--- config.mk ---
export PLATFORM = ihp-sg13g2
export DESIGN_NAME = mem_arbiter
export DESIGN_NICKNAME = d
export VERILOG_FILES = /design/src/rtl/mem_arb_pkg.sv /design/src/rtl/mem_arb_rr2.sv /design/src/rtl/mem_arbiter.sv
export SDC_FILE = /design/constraint.sdc
export NUM_CORES = 1
export LEC_CHECK = 0
export ABC_AREA = 1
export BUFFER_PORTS_ARGS = -buffer_cell sg13g2_buf_2
export CAP_MARGIN = 5
export CORE_UTILIZATION = 44
export DETAILED_ROUTE_END_ITERATION = 10
export MAX_ROUTING_LAYER = Metal4
export PLACE_DENSITY = 0.83
export SYNTH_ARGS = -nofsm -noshare
export SYNTH_HDL_FRONTEND = slang
export SYNTH_SLANG_ARGS = --single-unit
--- constraint.sdc ---
create_clock -name clk -period 0.8 [get_ports clk]
set_input_delay 0.08 -clock clk [delete_from_list [all_inputs] [get_ports clk]]
set_output_delay 0.08 -clock clk [all_outputs]
set_load 0.005 [all_outputs]
--- src/rtl/mem_arb_pkg.sv ---
// mem_arb_pkg: shared types and constants for the two-port memory arbiter.
// Optional clear-on-reset sequence is enabled with the MEM_ARB_CLEAR_EN macro.
package mem_arb_pkg;

  localparam int DEF_DATA_W = 8;
  localparam int DEF_ADDR_W = 3;
  localparam int NUM_WORDS  = 1 << DEF_ADDR_W;

  localparam logic OP_WRITE = 1'b1;
  localparam logic OP_READ  = 1'b0;

  // Sub-phases of one word inside the CLEAR sweep
  localparam logic [1:0] CLR_SETUP   = 2'd0;
  localparam logic [1:0] CLR_ACCESS  = 2'd1;
  localparam logic [1:0] CLR_RELEASE = 2'd2;

  typedef enum logic [2:0] {
    ST_IDLE    = 3'd0,
    ST_SETUP   = 3'd1,
    ST_ACCESS  = 3'd2,
    ST_RELEASE = 3'd3,
    ST_CLEAR   = 3'd4
  } state_e;

endpackage

--- src/rtl/mem_arb_rr2.sv ---
// mem_arb_rr2: combinational two-way round-robin pick.
// A lone requester always wins; on a tie the prio input decides.
module mem_arb_rr2 (
  input  logic [1:0] req,
  input  logic       prio,
  output logic       win_valid,
  output logic       win_id
);

  // Winner selection from the current request vector
  always_comb begin
    win_valid = |req;
    win_id    = 1'b0;
    unique case (req)
      2'b01:   win_id = 1'b0;
      2'b10:   win_id = 1'b1;
      2'b11:   win_id = prio;
      default: win_id = 1'b0;
    endcase
  end

endmodule

--- src/rtl/mem_arbiter.sv ---
// mem_arbiter: two-port round-robin arbiter and three-phase sequencer for the
// 8x8 memory unit. Define MEM_ARB_CLEAR_EN to zero the memory after reset.
module mem_arbiter
  import mem_arb_pkg::*;
#(
  parameter int DATA_W = DEF_DATA_W,
  parameter int ADDR_W = DEF_ADDR_W
) (
  input  logic              clk,
  input  logic              rst,
  input  logic [1:0]        req,
  input  logic [1:0]        we,
  input  logic [ADDR_W-1:0] addr0,
  input  logic [ADDR_W-1:0] addr1,
  input  logic [DATA_W-1:0] wdata0,
  input  logic [DATA_W-1:0] wdata1,
  output logic [1:0]        gnt,
  output logic [1:0]        done,
  output logic [DATA_W-1:0] rdata,
  output logic              busy,
  output logic              mem_op,
  output logic              mem_select,
  output logic [ADDR_W-1:0] mem_address,
  output logic [DATA_W-1:0] mem_in,
  input  logic [DATA_W-1:0] mem_out
);

  state_e            state_q, state_d;
  logic              lat_we, lat_id;
  logic [ADDR_W-1:0] lat_addr;
  logic [DATA_W-1:0] lat_data;
  logic              prio_q;
  logic [1:0]        done_q;
  logic [DATA_W-1:0] rdata_q;
  logic              win_valid, win_id;

  mem_arb_rr2 u_rr (
    .req       (req),
    .prio      (prio_q),
    .win_valid (win_valid),
    .win_id    (win_id)
  );

`ifdef MEM_ARB_CLEAR_EN
  localparam state_e RST_STATE = ST_CLEAR;
  logic [1:0]        clr_phase;
  logic [ADDR_W-1:0] clr_addr;
  logic              clr_last;

  assign clr_last = (clr_phase == CLR_RELEASE) && (clr_addr == {ADDR_W{1'b1}});

  // Clear sweep counters: three sub-phases per word, ascending address
  always_ff @(posedge clk) begin
    if (rst) begin
      clr_phase <= CLR_SETUP;
      clr_addr  <= '0;
    end else if (state_q == ST_CLEAR) begin
      if (clr_phase == CLR_RELEASE) begin
        clr_phase <= CLR_SETUP;
        clr_addr  <= clr_addr + ADDR_W'(1);
      end else begin
        clr_phase <= clr_phase + 2'd1;
      end
    end
  end
`else
  localparam state_e RST_STATE = ST_IDLE;
`endif

  // State register
  always_ff @(posedge clk) begin
    if (rst) state_q <= RST_STATE;
    else     state_q <= state_d;
  end

  // Next-state logic; requests are only looked at in IDLE
  always_comb begin
    state_d = state_q;
    unique case (state_q)
      ST_IDLE:    if (win_valid) state_d = ST_SETUP;
      ST_SETUP:   state_d = ST_ACCESS;
      ST_ACCESS:  state_d = ST_RELEASE;
      ST_RELEASE: state_d = ST_IDLE;
`ifdef MEM_ARB_CLEAR_EN
      ST_CLEAR:   if (clr_last) state_d = ST_IDLE;
`else
      ST_CLEAR:   state_d = ST_IDLE;
`endif
      default:    state_d = ST_IDLE;
    endcase
  end

  // Memory-side and handshake outputs; the bus is driven from the latch in
  // every normal state so address/op stay stable around the select pulse
  always_comb begin
    gnt         = 2'b00;
    busy        = (state_q != ST_IDLE);
    mem_select  = (state_q == ST_ACCESS);
    mem_op      = lat_we;
    mem_address = lat_addr;
    mem_in      = lat_data;
    if (state_q == ST_SETUP) gnt[lat_id] = 1'b1;
`ifdef MEM_ARB_CLEAR_EN
    if (state_q == ST_CLEAR) begin
      mem_select  = (clr_phase == CLR_ACCESS);
      mem_op      = OP_WRITE;
      mem_address = clr_addr;
      mem_in      = '0;
    end
`endif
  end

  // Command latch: capture the winner's command when a grant is made
  always_ff @(posedge clk) begin
    if (rst) begin
      lat_we   <= OP_READ;
      lat_id   <= 1'b0;
      lat_addr <= '0;
      lat_data <= '0;
    end else if (state_q == ST_IDLE && win_valid) begin
      lat_id   <= win_id;
      lat_we   <= win_id ? we[1]  : we[0];
      lat_addr <= win_id ? addr1  : addr0;
      lat_data <= win_id ? wdata1 : wdata0;
    end
  end

  // Completion: done pulse, read capture and priority hand-over at RELEASE
  always_ff @(posedge clk) begin
    if (rst) begin
      done_q  <= 2'b00;
      rdata_q <= '0;
      prio_q  <= 1'b0;
    end else begin
      done_q <= 2'b00;
      if (state_q == ST_RELEASE) begin
        done_q[lat_id] <= 1'b1;
        prio_q         <= ~lat_id;
        if (lat_we == OP_READ) rdata_q <= mem_out;
      end
    end
  end

  assign done  = done_q;
  assign rdata = rdata_q;

endmodule
== Yosys cells after proc, flatten, opt, wreduce, memory -nomap -nowiden ==
Cells that the tools add are included.
Word-level totals
  bits in registers: 27
  input bits: 36
Operators by class
  magnitude comparators: 2
  eq/ne operators: 6
  muxes and demuxes: 9
  bitwise gates (word level): 3
  reduce and logical (&&, ||, !) cells: 7
Operators with widths (number)
  $pmux 3 s3: 1
  $mux 8: 1
  $eq 3x2->1 const B: 2
  $mux 3: 2
  $eq 2x2->1 const B: 2
  $reduce_or 2->1: 2
  $eq 3x1->1 const B: 1
  $logic_not 3->1: 1
  $not 1->1: 3
  $reduce_bool 3->1: 1
  $logic_and 1x1->1: 2
  $lt 1x2->1 const B: 1
  $mux 1: 2
  $mux 2: 1
  $ne 2x2->1 const B: 1
  $pmux 1 s2: 1
  $reduce_and 2->1: 1
  $demux 1 s1: 1
  $ge 1x1->1 const B: 1

== Logic depth before layout (Yosys ltp) ==
Gate-level depths: netlist of run 1.
  depth after elaboration: 5
  gate-level depth with buffers: 8
  mapped depth without buffers: 7

== Hierarchy ==
From an unflattened synthesis of run 1, not the netlist that was laid out.
Second synthesis, totals
  cell total of the unflattened synthesis: 199
  area, all modules: 2745.2 um^2
By module, submodules not included
  mem_arbiter: instances 1, cells an instance 195, area an instance 2703.5 um^2, seq. area each 1273.7 um^2
  mem_arb_rr2: instances 1, cells an instance 4, area an instance 41.7 um^2, seq. area each 0.0 um^2

== Worst setup path after synthesis of run 1 ==
Ideal clock, no wire load.
  kind: register to register
  start point: register state_q[1]
  end point: register rdata_q[4] (netlist: rdata[4])
  setup time: 0.122 ns
  arrival time: 0.674 ns
  required time: 0.678 ns
  slack: 0.005 ns
  cell stages (with the launch flop): 6
  path buffers: 1
  period minus slack after synthesis: 0.795 ns
  cells stage by stage: dfrbpq_1 > nand2_2 > nor2_2 > buf_8 > o21ai_1 > a21oi_2
On the way
  cells in the longest elaborated chain, start to end: 2
RTL lines
  start: declaration: RTL line mem_arbiter.sv:28  | state_e state_q, state_d;
  start signal: assignment: RTL line mem_arbiter.sv:73  | else state_q <= state_d;
  $eq 3x2->1: RTL line mem_arbiter.sv:136  | if (state_q == ST_RELEASE) begin
  $reduce_and 2->1 (no line)
  end signal: assignment: RTL line mem_arbiter.sv:139  | if (lat_we == OP_READ) rdata_q <= mem_out;
  end: declaration: RTL line mem_arbiter.sv:34  | logic [DATA_W-1:0] rdata_q;
No other way between the ends.
A chain may end at the register's enable or synchronous reset.

== Worst setup path in the final report of run 1 ==
  start point: register state_q[1]
  end point: output port mem_select
On the way
  cells in the longest elaborated chain, start to end: 1
RTL lines
  $eq 3x2->1: RTL line mem_arbiter.sv:98  | mem_select = (state_q == ST_ACCESS);
  end: declaration: RTL line mem_arbiter.sv:22  | output logic mem_select,
No other way between the ends.

==> results of run 1 <==
## flip-flops by register name (all words and copies together), names as in the netlist
| register | count |
|---|---|
| mem_in | 8 |
| state_q | 2 |
| mem_op | 1 |
| prio_q | 1 |
| lat_id | 1 |
| rdata | 8 |
| mem_address | 3 |
| done | 2 |
## report_power, final
group / switching [mW] / internal, mW
registers: 0.0385 / 1.88
clock network: 0.274 / 0.239
logic: 0.219 / 0.263
total: 0.532 / 2.39
## cells in the final DEF (no fill, tap or decap), types with 2 or more instances in the layout
cell type	netlist	layout
nand2_1	41	40
buf_8	2	7
inv_1	28	28
dfrbpq_1	26	23
buf_2	2	64
nand2_2	2	3
buf_4	2	7
inv_2	1	3
nor2_1	2	2
nor3_2	0	2
dfrbpq_2	0	3
o21ai_1	8	8
buf_1	1	7
a21oi_2	3	3
nor2_2	2	2
a21oi_1	20	20
nor3_1	4	2
tiehi	1	26
nor2b_1	24	24
## cell families after synthesis
logic type / Yosys count / synth area share (%)
and+or+nand+nor: 78 / 25.8
buffers and inverters: 36 / 10.5
AOI/OAI and AO/OA: 31 / 12.0
DFF: 26 / 51.4
other: 1 / 0.293
## worst reg2reg max path, stage delays in order, from the launching register on
cell and delay [ns]:
dfrbpq_2 0.22, nand2_2 0.06, nor2_2 0.10, buf_2 0.13, o21ai_1 0.08, a21oi_2 0.06
## per-layer routing
layer | up-vias | share of wire, % | GRT usage, %
Metal5 | - | 0 | -
Metal4 | 0 | 0.78 | 0
Metal3 | 6 | 40 | 8.91
Metal2 | 507 | 59 | 15.3
Metal1 | 731 | - | -
## what timing repair did
item	4_1_cts	5_1_grt
resized for setup	3	13
hold endpoints to repair	0	0
endpoints found under the setup margin	3	18
setup buffers	0	2
gates cloned	0	0
pin swaps	0	4
## stage by stage
step                hold WS, ns  utilization, %  setup slack (ns)
floorplan                 0.145               -           0.00483
global placement          0.243            61.8            0.0541
detailed placement        0.246            61.8            0.0210
CTS                      0.0395            63.5          -0.00717
global route             0.0374            65.4           -0.0734
finish                   0.0467            65.4           0.00810
## path summary, 6_finish.rpt
check                  start          to  slack [ns]  cells past startpoint
setup / recovery  state_q[1]  mem_select       0.008                      4
hold / removal    mem_out[6]    rdata[6]        0.05                      3
hold reg to reg     rdata[1]    rdata[1]        0.33                      2
setup reg to reg  state_q[0]    rdata[4]        0.02                      5
## cell type report
type / instances / area [sq um]
Timing Repair Buffer: 80 / 826
Tie cell: 26 / 189
Inverter: 29 / 163
Clock buffer: 5 / 72.6
Fill cell: 296 / 1850
Sequential cell: 26 / 1280
Clock inverter: 2 / 10.9
Multi-Input combinational cell: 109 / 956
==> out/metrics.yaml, run 1 <==
run_status:
  outcome: "completed"
clocking:
  numCtsBuffers: 5
  cts_tree: "built"
  clk_latency_ns: 0.20
  ctsHoldBuffers: 0
  cts_num_sinks: 26
  clockRootBuffer: "buf_4"
  clockBufferDepth: 2
  htree_levels: 2
  path_clk_slew_ns: 0.04
worst_setup_path:
  cp-start-kind: "flip-flop"
  slowest_stage: "dfrbpq_2"
  crit_fanout: 3
  critPathMaxStageDelay_ns: 0.21
  crit_chain: "buf_8 > inv_1 > nor2_1 > buf_2"
  cp.required_ns: 0.72
  cp-end-kind: "output port"
  critPathArrivalTime_ns: 0.71
  crit_type: "flip-flop to output port"
  critical_path.top_delay_family: "buffers and inverters"
  path_buf_inv: 3
cells_and_area:
  design_area_sq_mm: 0.00350
  syn_to_final_growth_pct: 41.0
  finalNonFillerCells: 277
  n_antenna_cell: 0
  final_nets: 313
  drive_gt1_share_pct: 33.9
placed_design:
  globalplace.congestion: 0.646
  hpwl_mm: 4.19
  dp_cells: 268
  io_buffers: 61
  post_dp_cell_area_sq_mm: 0.00330
floorplan:
  fp.dieArea_sq_mm: 0.0121
  die_y_um: 110
  coreArea_sq_mm: 0.00534
  n_tap_cell: 0
  start_util_pct: 46.4
  ios: 62
  num_rows: 19
  die_x_um: 110
synthesis:
  syn_area_per_cell_sq_um: 14.4
  ys_types: 20
  yosysMostFrequentCell: "nand2_1"
  synthTopCellsByCount: "nand2_1 (41), inv_1 (28), dfrbpq_1 (26)"
  yosysTopAreaCellShare_pct: 51.4
  netlist_instances: 172
  ys_ff_latch: 26
  yosysSeqAreaShare_pct: 51.4
  ys_top_cells_by_area: "dfrbpq_1 (51%), nand2_1 (12%), nor2b_1 (8.8%)"
  ys_warn_count: 1
  synthFlopType: "dfrbpq_1"
  synth_top_area_cell: "dfrbpq_1"
  syn_area_sq_mm: 0.00248
timing:
  drv_fanout: 0
  fin_setup_tns_ns: 0
  finalHoldViolations: 0
  period_share_pct: 99.0
  timing.final.crit_period_ns: 0.792
  relSlewSlack_pct: 94.7
  slew_violations: 0
  rsz0062_at_grt: "true"
  tightest_slew_ns: 0.133
  finalSetupViolCount: 0
  finalClockSkew_ns: 0.00574
  fmax_mhz: 1260
routing:
  dr_wl_metal4_um: 40
  dr.pass1.iters: 4
  vias: 1244
  routedWlPerCell_um: 18.5
  antenna_left: 0
  drc_errors: 0
  drt-total-wl_mm: 5.13
  wl_metal3_mm: 2.06
  drtIter0Drc: 64
  drt-metal2-wl_mm: 3.03
  viasPerCell: 4.49
grt:
  grt_max_degree: 9
  grt_use_total_pct: 8.14
  overflow: 0
  grt_pass1_vias: 1272
  antenna_found_initial: 0
  grt_pass1_wl_mm: 7.75
run:
  max-cap-violations: 0
pwr:
  power_mw: 2.92
  p_leak_nw: 135
  power_density_mw_per_mm2: 835
  vdd.ir_drop.worst_mv: 7.95
worst_hold_path:
  hold_class: "input port to flip-flop"
Power figures use the tool's default switching activity.
==> inputs of run 2 (changes only) <==
PLACE_DENSITY = 0.89   (was 0.83)
SLEW_MARGIN = 20   (was default)
==> out/metrics.yaml, run 2 (synthesis gave the netlist of run 1 again) <==
run_status:
  outcome: "finished, violations left"
  violations: "negative setup slack"
worst_setup_path:
  cp.required_ns: 0.88
  slowest_stage: "dfrbpq_2"
  critPathMaxStageDelay_ns: 0.22
  cp-end-kind: "flip-flop"
  cp-start-kind: "flip-flop"
  crit_type: "flip-flop to flip-flop"
  critPathArrivalTime_ns: 0.94
  critical_path.top_delay_family: "simple AND/OR/NAND/NOR gates"
  path_buf_inv: 2
  crit_chain: "nand2_2 > buf_1 > buf_1 > nor3_2 > nand2b_1"
  cpMostUsedCell: "buf_1"
  crit_fanout: 4
  r2r_setup_slack_ns: -0.06
timing:
  fmax_mhz: 1160
  drv_fanout: 0
  fin_hold_ws_ns: 0.0521
  rsz0062_at_grt: "true"
  slew_violations: 0
  timing.final.crit_period_ns: 0.860
  period_share_pct: 108
  finalClockSkew_ns: 0.00720
  tightest_slew_ns: 0.190
  finalHoldViolations: 0
  finalSetupViolCount: 20
  fin_ws_ns: -0.0602
  relSlewSlack_pct: 92.4
cells_and_area:
  syn_to_final_growth_pct: 50.8
  n_antenna_cell: 0
  final_nets: 321
  drive_gt1_share_pct: 43.5
  seqCellArea_sq_mm: 0.00128
  final_common_cell: "buf_2"
  finalCoreUtilization_pct: 70.0
  n_fill_cell: 266
  mostFrequentLayoutCells: "buf_2 (68), nand2_1 (29), inv_1 (28)"
  multiInputGateArea_sq_mm: 0.00106
routing:
  viasPerCell: 4.67
  dr.pass1.iters: 4
  routedWlPerCell_um: 20.7
  drc_errors: 0
  drtIter0Drc: 68
  antenna_left: 0
  vias: 1330
  drt-total-wl_mm: 5.91
clocking:
  path_clk_slew_ns: 0.05
  clockRootBuffer: "buf_4"
  htree_levels: 2
  clockBufferDepth: 2
  clk_latency_ns: 0.20
  ctsHoldBuffers: 0
  numCtsBuffers: 5
  cts_num_sinks: 26
  cts_tree: "built"
grt:
  grt_max_degree: 9
  overflow: 0
  antenna_found_initial: 0
  grt_pass1_wl_mm: 8.68
  grt_use_total_pct: 9.00
  grt_pass1_vias: 1373
floorplan:
  start_util_pct: 46.4
  n_tap_cell: 0
  coreArea_sq_mm: 0.00534
  die_x_um: 110
  fp.dieArea_sq_mm: 0.0121
  num_rows: 19
  die_y_um: 110
  ios: 62
pwr:
  power_density_mw_per_mm2: 816
  p_leak_nw: 127
  vdd.ir_drop.worst_mv: 8.45
  power_mw: 3.05
placed_design:
  globalplace.congestion: 0.680
  hpwl_mm: 4.50
  io_buffers: 61
run:
  max-cap-violations: 0
worst_hold_path:
  hold_class: "input port to flip-flop"
[run 2: cell count changes in the layout (fill, tap and decap cells not counted), moves of 2 or more]
cell	previous run	this run
nand2_1	40	29
nor2b_2	0	4
a21oi_2	3	11
buf_8	7	9
nand2_2	3	14
inv_2	3	0
inv_4	0	3
nor2b_1	24	20
a21oi_1	20	12
buf_2	64	68
buf_1	7	9
[run 2: metrics by stage]
step | instances | setup TNS, ns | worst slack (ns) | cell area [sq um]
finish | 285 | -0.557 | -0.0602 | 3740
global route | 285 | -1.38 | -0.102 | 3740
CTS | 277 | -0.0510 | -0.0156 | 3460
detailed placement | 270 | -0.232 | -0.0493 | 3310
global placement | 270 | 0 | 0.0267 | 3310
floorplan | 197 | 0 | 0.00483 | 2660
[run 2: worst min-delay path: cells and delay by family]
kind	cells	cell delay, ns
AOI/OAI and AO/OA	1	0.05
buffers and inverters	2	0.09
[run 2: layout make-up]
cell class                      count  share of cell area, %
Inverter                           29                   4.66
Tie cell                           26                   5.04
Timing Repair Buffer               88                   25.5
Clock buffer                        5                   1.94
Sequential cell                    26                   34.2
Multi-Input combinational cell    109                   28.4
Clock inverter                      2                  0.291
[run 2: path summary, 6_finish.rpt]
path,from,endpoint,depth (start not counted)
worst max-delay path,state_q[1],prio_q,5
worst min-delay path,mem_out[0],rdata[0],3
worst max register to register,state_q[1],prio_q,5
worst min register to register,prio_q,prio_q,2
[run 2: per-layer routing]
metal	vias up	global-route usage (%)	wire [um]
Metal3	29	9.11	2190
Metal4	0	0	153
Metal1	749	-	-
Metal2	552	17.8	3570
Metal5	-	-	0
[run 2: repair_timing]
item | CTS | global route
pin swaps | 8 | 8
setup endpoints to repair | 15 | 25
resized for setup | 15 | 38
setup buffers | 0 | 8
[run 2: power breakdown]
part | switching [mW] | internal (mW)
clock network | 0.284 | 0.239
logic | 0.276 | 0.329
registers | 0.0396 | 1.88
total | 0.599 | 2.45
